### src/rtl/imem_ctrl_pkg.sv
// Shared constants, packet layout, FSM state codes and the packet builder
// for the ifmap memory sequencer.
package imem_ctrl_pkg;

    localparam int IFMAP_DIM   = 25;
    localparam int FILTER_DIM  = 5;
    localparam int NUM_TS      = 2;
    localparam int ADDR_W      = 12;
    localparam int PKT_W       = 33;
    localparam int PE_BASE     = 5;
    localparam int SELF_ADDR   = 11;
    localparam int TSDONE_DEST = 12;

    // Router packet field positions: dest[32:29], opcode[28:25], data[24:0]
    localparam int DEST_MSB   = 32;
    localparam int DEST_LSB   = 29;
    localparam int OPC_MSB    = 28;
    localparam int OPC_LSB    = 25;
    localparam int PKT_DATA_W = 25;

    localparam logic [3:0] OPC_WDONE   = 4'd0;
    localparam logic [3:0] OPC_IFROW   = 4'd1;
    localparam logic [3:0] OPC_ROWDONE = 4'd2;
    localparam logic [3:0] OPC_TSDONE  = 4'd10;

    // Sequencer state codes
    localparam logic [2:0] ST_IDLE    = 3'd0;
    localparam logic [2:0] ST_LOAD    = 3'd1;
    localparam logic [2:0] ST_WAIT_W  = 3'd2;
    localparam logic [2:0] ST_RD_ROW  = 3'd3;
    localparam logic [2:0] ST_SEND    = 3'd4;
    localparam logic [2:0] ST_WAIT_RD = 3'd5;
    localparam logic [2:0] ST_TS_END  = 3'd6;
    localparam logic [2:0] ST_DONE    = 3'd7;

    typedef struct packed {
        logic [3:0]            dest;
        logic [3:0]            opcode;
        logic [PKT_DATA_W-1:0] data;
    } pkt_t;

    function automatic pkt_t make_pkt(input logic [3:0] dest,
                                      input logic [3:0] opcode,
                                      input logic [PKT_DATA_W-1:0] data);
        pkt_t p;
        p.dest   = dest;
        p.opcode = opcode;
        p.data   = data;
        return p;
    endfunction

endpackage

### src/rtl/imem_ctrl_if.sv
// Bundle of the load stream, ifmap RAM port and router in/out ports.
// slave = the sequencer side, master = host / RAM / router side.
interface imem_ctrl_if;
    import imem_ctrl_pkg::*;

    logic                 load_start;
    logic                 load_valid;
    logic                 load_ready;
    logic [1:0]           load_ts;
    logic [ADDR_W-1:0]    load_addr;
    logic                 load_data;
    logic                 load_done;

    logic                 mem_we;
    logic                 mem_wts;
    logic [ADDR_W-1:0]    mem_waddr;
    logic                 mem_wdata;
    logic                 mem_re;
    logic                 mem_rts;
    logic [4:0]           mem_rrow;
    logic [IFMAP_DIM-1:0] mem_rdata;

    logic                 rin_valid;
    logic                 rin_ready;
    logic [PKT_W-1:0]     rin_pkt;

    logic                 rout_valid;
    logic                 rout_ready;
    logic [PKT_W-1:0]     rout_pkt;

    modport slave (
        input  load_start, load_valid, load_ts, load_addr, load_data, load_done,
        output load_ready,
        output mem_we, mem_wts, mem_waddr, mem_wdata, mem_re, mem_rts, mem_rrow,
        input  mem_rdata,
        input  rin_valid, rin_pkt,
        output rin_ready,
        output rout_valid, rout_pkt,
        input  rout_ready
    );

    modport master (
        output load_start, load_valid, load_ts, load_addr, load_data, load_done,
        input  load_ready,
        input  mem_we, mem_wts, mem_waddr, mem_wdata, mem_re, mem_rts, mem_rrow,
        output mem_rdata,
        output rin_valid, rin_pkt,
        input  rin_ready,
        input  rout_valid, rout_pkt,
        output rout_ready
    );

endinterface

### src/rtl/imem_ctrl_pkt_out_reg.sv
// Single-entry outbound packet register: once loaded, valid and the packet
// stay put until the router accepts it.
module imem_ctrl_pkt_out_reg
    import imem_ctrl_pkg::*;
(
    input  logic clk,
    input  logic rst_n,
    input  logic load_i,
    input  pkt_t pkt_i,
    input  logic ready_i,
    output logic valid_o,
    output pkt_t pkt_o,
    output logic fire_o
);

    logic valid_q;
    pkt_t pkt_q;

    // Valid flag: set on load, cleared by the handshake or reset
    always_ff @(posedge clk) begin
        if (!rst_n)                  valid_q <= 1'b0;
        else if (load_i)             valid_q <= 1'b1;
        else if (valid_q && ready_i) valid_q <= 1'b0;
    end

    // Payload only changes on load, so it is stable while waiting for ready
    always_ff @(posedge clk) begin
        if (load_i) pkt_q <= pkt_i;
    end

    assign valid_o = valid_q;
    assign pkt_o   = pkt_q;
    assign fire_o  = valid_q && ready_i;

endmodule

### src/rtl/imem_ctrl.sv
// Ifmap memory sequencer: writes the host load stream into the ifmap RAM,
// then per timestep streams FILTER_DIM ifmap rows per output row to the PEs,
// paced by weights-done / row-done packets, and closes each timestep with a
// TSDONE packet.
module imem_ctrl
    import imem_ctrl_pkg::*;
(
    input  logic       clk,
    input  logic       rst_n,
    imem_ctrl_if.slave bus,
    output logic [1:0] cur_ts,
    output logic       busy,
    output logic       all_done,
    output logic [7:0] err_drop
);

    localparam logic [ADDR_W-1:0] PIX_L       = ADDR_W'(IFMAP_DIM * IFMAP_DIM);
    localparam logic [1:0]        NUM_TS_L    = 2'(NUM_TS);
    localparam logic [4:0]        LAST_ROW_L  = 5'(IFMAP_DIM - FILTER_DIM);
    localparam logic [2:0]        LAST_PE_L   = 3'(FILTER_DIM - 1);
    localparam logic [3:0]        PE_BASE_L   = 4'(PE_BASE);
    localparam logic [3:0]        TSDONE_D_L  = 4'(TSDONE_DEST);

    function automatic logic [7:0] sat_inc8(input logic [7:0] v);
        return (v == 8'hFF) ? v : v + 8'd1;
    endfunction

    logic [2:0] state_q,    state_d;
    logic [4:0] r_q,        r_d;
    logic [2:0] p_q,        p_d;
    logic [1:0] cur_ts_q,   cur_ts_d;
    logic [7:0] err_q,      err_d;
    logic       all_done_q, all_done_d;
    logic       rd_pend_q,  rd_pend_d;

    logic       drop;
    logic       out_load;
    pkt_t       out_pkt_in;
    logic       out_valid;
    pkt_t       out_pkt;
    logic       out_fire;

    logic [1:0] ts_m1;
    logic [1:0] cur_m1;
    logic       beat_fire;
    logic       beat_ok;
    logic       rin_fire;
    logic [3:0] rin_opc;
    logic       unused_rin_bits;

    assign ts_m1     = bus.load_ts - 2'd1;
    assign cur_m1    = cur_ts_q - 2'd1;
    assign beat_fire = (state_q == ST_LOAD) && bus.load_valid;
    assign beat_ok   = (bus.load_addr < PIX_L) && (bus.load_ts != 2'd0) &&
                       (bus.load_ts <= NUM_TS_L);
    assign rin_fire  = bus.rin_valid && bus.rin_ready;
    assign rin_opc   = bus.rin_pkt[OPC_MSB:OPC_LSB];
    assign unused_rin_bits = ^{bus.rin_pkt[DEST_MSB:DEST_LSB], bus.rin_pkt[PKT_DATA_W-1:0]};

    // Next-state, counters and drop detection for the sequencer
    always_comb begin
        state_d    = state_q;
        r_d        = r_q;
        p_d        = p_q;
        cur_ts_d   = cur_ts_q;
        all_done_d = 1'b0;
        rd_pend_d  = 1'b0;
        drop       = 1'b0;
        out_load   = 1'b0;
        out_pkt_in = '0;
        case (state_q)
            ST_IDLE: begin
                if (rin_fire)       drop = 1'b1;
                if (bus.load_start) state_d = ST_LOAD;
            end
            ST_LOAD: begin
                if (beat_fire && !beat_ok) drop = 1'b1;
                if (bus.load_done) begin
                    state_d  = ST_WAIT_W;
                    cur_ts_d = 2'd1;
                end
            end
            ST_WAIT_W: begin
                if (rin_fire) begin
                    if (rin_opc == OPC_WDONE) begin
                        r_d     = '0;
                        p_d     = '0;
                        state_d = ST_RD_ROW;
                    end else begin
                        drop = 1'b1;
                    end
                end
            end
            ST_RD_ROW: begin
                rd_pend_d = 1'b1;
                state_d   = ST_SEND;
            end
            ST_SEND: begin
                // First SEND cycle is when the RAM row arrives; capture it.
                if (rd_pend_q) begin
                    out_load   = 1'b1;
                    out_pkt_in = make_pkt(PE_BASE_L + {1'b0, p_q}, OPC_IFROW,
                                          PKT_DATA_W'(bus.mem_rdata));
                end else if (out_fire) begin
                    if (p_q < LAST_PE_L) begin
                        p_d     = p_q + 3'd1;
                        state_d = ST_RD_ROW;
                    end else begin
                        state_d = ST_WAIT_RD;
                    end
                end
            end
            ST_WAIT_RD: begin
                if (rin_fire) begin
                    if (rin_opc == OPC_ROWDONE) begin
                        if (r_q < LAST_ROW_L) begin
                            r_d     = r_q + 5'd1;
                            p_d     = '0;
                            state_d = ST_RD_ROW;
                        end else begin
                            out_load   = 1'b1;
                            out_pkt_in = make_pkt(TSDONE_D_L, OPC_TSDONE,
                                                  PKT_DATA_W'(cur_ts_q));
                            state_d    = ST_TS_END;
                        end
                    end else begin
                        drop = 1'b1;
                    end
                end
            end
            ST_TS_END: begin
                if (out_fire) begin
                    if (cur_ts_q < NUM_TS_L) begin
                        cur_ts_d = cur_ts_q + 2'd1;
                        state_d  = ST_WAIT_W;
                    end else begin
                        all_done_d = 1'b1;
                        state_d    = ST_DONE;
                    end
                end
            end
            ST_DONE: begin
                if (bus.load_start) begin
                    cur_ts_d = 2'd0;
                    state_d  = ST_LOAD;
                end
            end
            default: state_d = ST_IDLE;
        endcase
        err_d = drop ? sat_inc8(err_q) : err_q;
    end

    // Sequencer state registers with synchronous active-low reset
    always_ff @(posedge clk) begin
        if (!rst_n) begin
            state_q    <= ST_IDLE;
            r_q        <= '0;
            p_q        <= '0;
            cur_ts_q   <= '0;
            err_q      <= '0;
            all_done_q <= 1'b0;
            rd_pend_q  <= 1'b0;
        end else begin
            state_q    <= state_d;
            r_q        <= r_d;
            p_q        <= p_d;
            cur_ts_q   <= cur_ts_d;
            err_q      <= err_d;
            all_done_q <= all_done_d;
            rd_pend_q  <= rd_pend_d;
        end
    end

    imem_ctrl_pkt_out_reg u_out (
        .clk     (clk),
        .rst_n   (rst_n),
        .load_i  (out_load),
        .pkt_i   (out_pkt_in),
        .ready_i (bus.rout_ready),
        .valid_o (out_valid),
        .pkt_o   (out_pkt),
        .fire_o  (out_fire)
    );

    assign bus.load_ready = (state_q == ST_LOAD);
    assign bus.mem_we     = beat_fire && beat_ok;
    assign bus.mem_wts    = ts_m1[0];
    assign bus.mem_waddr  = bus.load_addr;
    assign bus.mem_wdata  = bus.load_data;
    assign bus.mem_re     = (state_q == ST_RD_ROW);
    assign bus.mem_rts    = cur_m1[0];
    assign bus.mem_rrow   = r_q + {2'b00, p_q};
    assign bus.rin_ready  = rst_n && ((state_q == ST_IDLE) || (state_q == ST_WAIT_W) ||
                                      (state_q == ST_WAIT_RD));
    assign bus.rout_valid = out_valid;
    assign bus.rout_pkt   = out_pkt;

    assign cur_ts   = cur_ts_q;
    assign busy     = (state_q != ST_IDLE) && (state_q != ST_DONE);
    assign all_done = all_done_q;
    assign err_drop = err_q;

endmodule

### src/flat_wrapper.sv
// flat-port wrapper written by rule: the top's interface ports become plain ports
module imem_ctrl_flat import imem_ctrl_pkg::*;
  (clk, rst_n, cur_ts, busy, all_done, err_drop, bus_load_start, bus_load_valid, bus_load_ts, bus_load_addr, bus_load_data, bus_load_done, bus_load_ready, bus_mem_we, bus_mem_wts, bus_mem_waddr, bus_mem_wdata, bus_mem_re, bus_mem_rts, bus_mem_rrow, bus_mem_rdata, bus_rin_valid, bus_rin_pkt, bus_rin_ready, bus_rout_valid, bus_rout_pkt, bus_rout_ready);
  imem_ctrl_if bus_i ();
  input  logic clk;
  input  logic rst_n;
  output logic [1:0] cur_ts;
  output logic busy;
  output logic all_done;
  output logic [7:0] err_drop;
  input wire logic [$bits(bus_i.load_start)-1:0] bus_load_start;
  input wire logic [$bits(bus_i.load_valid)-1:0] bus_load_valid;
  input wire logic [$bits(bus_i.load_ts)-1:0] bus_load_ts;
  input wire logic [$bits(bus_i.load_addr)-1:0] bus_load_addr;
  input wire logic [$bits(bus_i.load_data)-1:0] bus_load_data;
  input wire logic [$bits(bus_i.load_done)-1:0] bus_load_done;
  output wire logic [$bits(bus_i.load_ready)-1:0] bus_load_ready;
  output wire logic [$bits(bus_i.mem_we)-1:0] bus_mem_we;
  output wire logic [$bits(bus_i.mem_wts)-1:0] bus_mem_wts;
  output wire logic [$bits(bus_i.mem_waddr)-1:0] bus_mem_waddr;
  output wire logic [$bits(bus_i.mem_wdata)-1:0] bus_mem_wdata;
  output wire logic [$bits(bus_i.mem_re)-1:0] bus_mem_re;
  output wire logic [$bits(bus_i.mem_rts)-1:0] bus_mem_rts;
  output wire logic [$bits(bus_i.mem_rrow)-1:0] bus_mem_rrow;
  input wire logic [$bits(bus_i.mem_rdata)-1:0] bus_mem_rdata;
  input wire logic [$bits(bus_i.rin_valid)-1:0] bus_rin_valid;
  input wire logic [$bits(bus_i.rin_pkt)-1:0] bus_rin_pkt;
  output wire logic [$bits(bus_i.rin_ready)-1:0] bus_rin_ready;
  output wire logic [$bits(bus_i.rout_valid)-1:0] bus_rout_valid;
  output wire logic [$bits(bus_i.rout_pkt)-1:0] bus_rout_pkt;
  input wire logic [$bits(bus_i.rout_ready)-1:0] bus_rout_ready;
  assign bus_i.load_start = bus_load_start;
  assign bus_i.load_valid = bus_load_valid;
  assign bus_i.load_ts = bus_load_ts;
  assign bus_i.load_addr = bus_load_addr;
  assign bus_i.load_data = bus_load_data;
  assign bus_i.load_done = bus_load_done;
  assign bus_load_ready = bus_i.load_ready;
  assign bus_mem_we = bus_i.mem_we;
  assign bus_mem_wts = bus_i.mem_wts;
  assign bus_mem_waddr = bus_i.mem_waddr;
  assign bus_mem_wdata = bus_i.mem_wdata;
  assign bus_mem_re = bus_i.mem_re;
  assign bus_mem_rts = bus_i.mem_rts;
  assign bus_mem_rrow = bus_i.mem_rrow;
  assign bus_i.mem_rdata = bus_mem_rdata;
  assign bus_i.rin_valid = bus_rin_valid;
  assign bus_i.rin_pkt = bus_rin_pkt;
  assign bus_rin_ready = bus_i.rin_ready;
  assign bus_rout_valid = bus_i.rout_valid;
  assign bus_rout_pkt = bus_i.rout_pkt;
  assign bus_i.rout_ready = bus_rout_ready;
  imem_ctrl u_core (.clk(clk), .rst_n(rst_n), .bus(bus_i), .cur_ts(cur_ts), .busy(busy), .all_done(all_done), .err_drop(err_drop));
endmodule
### config.mk
export PLATFORM = ihp-sg13g2
export DESIGN_NAME = imem_ctrl_flat
export DESIGN_NICKNAME = d
export VERILOG_FILES = /design/src/rtl/imem_ctrl_pkg.sv /design/src/rtl/imem_ctrl_if.sv /design/src/rtl/imem_ctrl_pkt_out_reg.sv /design/src/rtl/imem_ctrl.sv /design/src/flat_wrapper.sv
export SDC_FILE = /design/constraint.sdc
export NUM_CORES = 1
export LEC_CHECK = 0
export BUFFER_PORTS_ARGS = -buffer_cell sg13g2_buf_2
export CAP_MARGIN = 15
export CELL_PAD_IN_SITES_DETAIL_PLACEMENT = 1
export CELL_PAD_IN_SITES_GLOBAL_PLACEMENT = 1
export CORE_ASPECT_RATIO = 0.9
export CORE_UTILIZATION = 26
export DETAILED_ROUTE_END_ITERATION = 12
export PLACE_DENSITY = 0.68
export SYNTH_ARGS = -nofsm -noshare
export SYNTH_HDL_FRONTEND = slang
export SYNTH_SLANG_ARGS = --single-unit
### constraint.sdc
create_clock -name clk -period 1.3 [get_ports clk]
set_clock_uncertainty 0.2 [all_clocks]
set_input_delay 0.065 -clock clk [delete_from_list [all_inputs] [get_ports clk]]
set_output_delay 0.065 -clock clk [all_outputs]
set_load 0.005 [all_outputs]
==> metrics <==
number of cells produced by synthesis=370; Worst Hold Endpoint=u_core.r_q[4]; synthesis warning total=1; sequential share of power=53.6%; largest fanout on the critical path=6; fraction of synthesized cell area taken by the top area cell type=46.9%; average instance area after synthesis=15.5 um^2; Metal2 routed wirelength after detailed routing=10500 um; first-pass iteration count of the detailed router=4; Core Footprint=21200 um^2; Post-Synthesis Cell Area=5740 um^2; die boundary height=176 um; number of placed cells counting well taps=589; starting density of the core=27.1%; total congestion overflow after global routing=0; startpoint of the most critical register-to-register path=u_core.state_q[0]; net load switching power=1.04 mW; cell accounting for the most synthesized area=sg13g2_dfrbpq_1; crit share post-route=108%; worst rel slew slack=91.1%; highest-delay cell along the critical path=sg13g2_dfrbpq_2; pin count of the biggest net entering global routing=9; count of H-tree levels built during CTS=3; worst hold path stage count=4; Metal3 WL=5610 um; Post-DRT Antenna Nets=0; R2R Setup Slk=-0.10 ns; clock tree from TritonCTS=built; number of max-fanout violations in the final report=0; post-DP HPWL=12600 um; clock net sink count=55; type of element capturing the critical path=flop; Cell Rows=36; number of slew-limit violations in the final report=0; most numerous cell in the Yosys netlist=sg13g2_dfrbpq_1; CP Cell Sequence=buf_8, nand3b_1, buf_1, nor2b_2, a221oi_1, nand2b_1, buf_2, mux2_1; worst vdd rail ir drop=4.37 mV; Hold Violations, Final=0; Final #Nets=737; length of routed Metal4 wiring=145 um; commonest register cell after synthesis=sg13g2_dfrbpq_1; count of different cell masters after synthesis=36; number of buffers on the longest clock path=2; final cell count without fillers=662; synthesis-to-layout area growth=56.0%; aggregate routed wire length=16200 um; post-route core utilization=42.2%; setup repair after global routing missed its margin=yes; share of layout cells above drive strength 1=30.5%; post-route setup slack=-0.105 ns; total DRC errors in the routed layout=0; via count normalized by instance count=5.12; most used standard cells in the synthesized netlist=sg13g2_dfrbpq_1, sg13g2_o21ai_1, sg13g2_and2_1, sg13g2_a21o_1, sg13g2_buf_1; final routed wire length divided by cell count=24.5 um; peak clock frequency supported by timing=0.712 GHz; portion of total power attributed to the clock network=21.4%; global-route wire length before repair=24700 um; count of buffers inserted at the top-level ports=117; Vias=3392; Die ar.=33700 um^2; status=finished, violations left; worst reg-to-reg path cell count=8; final-report setup violation count=43; fill cell instance count of the final layout=1545; number of clock buffers inserted by TritonCTS=9; nature of the critical path startpoint=flop; drt initial violations=104; number of top-level pins=150; tap cell count=0; register clock-pin slew on the reported worst setup and hold paths=0.03 ns; Data arrival, critical path=1.26 ns; type of the worst setup path=reg -> reg; die width=192 um; top area cells in the synthesized netlist=sg13g2_dfrbpq_1, sg13g2_a21o_1, sg13g2_o21ai_1; Clk Tree Root Cell=sg13g2_buf_8; number of antenna violations at the first check in global routing=0; Worst Tran Pin Value=0.223 ns; Clk Latency, worst-skew pair=0.18 ns; Power Dens Cells=521 nW/um^2; largest stage delay on the critical path=0.22 ns; via count of the first global-routing pass=3712; switching share of power=22.3%; MaxCap Viol Count=0; placed standard-cell area=7680 um^2; fin crit period=1.40 ns; Worst Min Path Start=rst_n; GRT Overall Usage=6.37%; HP Class=in -> reg; endpoint of the lowest-slack register-to-register path=u_core.state_q[0]; violated checks=negative setup slack; combinational share of power=24.9%; standby leakage power=762 nW; Ant. Diodes=0; worst-case hold slack=0.0178 ns; proportion of synthesized chip area in sequential cells=46.9%; flip-flop and latch count after synthesis=55; internal power=3.63 mW; Required @ worst endpoint=1.16 ns; RePlAce Congestion=0.483; fin area=8960 um^2
[logic make-up after synthesis]
| group | count (synthesis) | synth area share (%) |
|---|---|---|
| DFF | 55 | 46.9 |
| other | 2 | 0.253 |
| muxes | 5 | 1.61 |
| AOI/OAI and AO/OA | 98 | 18.3 |
| buffers and inverters | 63 | 8.15 |
| xor gates and xnor gates | 9 | 2.27 |
| and+or+nand+nor | 138 | 22.5 |
[stage by stage]
step | total power, mW | setup TNS [ns] | setup WS, ns
after global placement | 3.39 | -2.31 | -0.0700
after CTS | 4.61 | -1.78 | -0.0850
after detailed placement | 3.42 | -3.30 | -0.137
after global routing | 4.89 | -6.30 | -0.223
final | 4.67 | -2.00 | -0.105
after floorplan | 2.99 | -0.137 | -0.0136
[metal layers]
metal	global-route usage (%)	share of wire, %
Metal2	17.6	65
Metal3	8.70	35
Metal4	0.0920	0.89
Metal5	0	0
[worst max path at each step]
stage	slack, ns	depth (start not counted)	startpoint	end
after floorplan	-0.01	5	u_core.r_q[2]	u_core.r_q[3]
final	-0.10	8	u_core.state_q[0]	u_core.state_q[0]
after global routing	-0.22	6	u_core.state_q[0]	u_core.err_drop[5]
after CTS	-0.09	7	u_core.state_q[2]	u_core.err_drop[2]
after global placement	-0.07	8	bus_rin_pkt[27]	u_core.p_q[2]
after detailed placement	-0.14	8	bus_rin_pkt[27]	u_core.p_q[1]
[registers in the layout, summed over array words and instances (netlist names)]
signal,flops
u_core.u_out.valid_o,1
u_core.all_done,1
u_core.r_q,5
u_core.u_out.pkt_o,31
u_core.rd_pend_q,1
u_core.p_q,3
u_core.state_q,3
u_core.err_drop,8
u_core.cur_ts,2
[cell type report]
class	instances	area (um^2)	area share (%)
Timing Repair Buffer	261	2790	31.1
Sequential cell	55	2710	30.2
Multi-Input combinational cell	250	2670	29.8
Tie cell	56	406	4.54
Clock buffer	15	256	2.85
Inverter	24	132	1.48
Clock inverter	1	5.44	0.0607
[what timing repair did]
action                                  4_1_cts  5_1_grt
hold buffers                                 28        0
endpoints found under the setup margin       55       56
setup buffers                                22        9
pin swaps                                    51       32
endpoints found under the hold margin        28        0
resized for setup                            26       28
[worst max-delay path, delay by kind of cell (launching register included)]
kind | cells | cell delay (ns)
mux | 1 | 0.13
compound gates | 1 | 0.13
buf+inv | 3 | 0.30
simple gates | 3 | 0.30
flops | 1 | 0.22
[power by group through the flow]
stage	combinational, mW	sequential, mW	clock (mW)
2_1_floorplan	0.503	2.49	0
3_3_place_gp	0.875	2.51	0
3_5_place_dp	0.907	2.51	0
4_1_cts	1.06	2.50	1.05
5_1_grt	1.28	2.51	1.10
6_report	1.16	2.50	1.00
[cell usage in the layout, fill, tap and decap left out, types with 6 or more instances in the layout]
master	n
sg13g2_nand4_1	6
sg13g2_dlygate4sd3_1	28
sg13g2_a21o_1	27
sg13g2_nor3_1	7
sg13g2_buf_2	134
sg13g2_o21ai_1	37
sg13g2_buf_8	25
sg13g2_or2_1	7
sg13g2_dfrbpq_1	48
sg13g2_inv_1	24
sg13g2_and2_1	30
sg13g2_a21oi_1	10
sg13g2_buf_4	8
sg13g2_buf_1	79
sg13g2_a221oi_1	10
sg13g2_a21oi_2	9
sg13g2_nor2_1	19
sg13g2_tiehi	55
sg13g2_dfrbpq_2	7
sg13g2_nand2_1	21
Note: power is estimated with default switching activity, not from simulation.
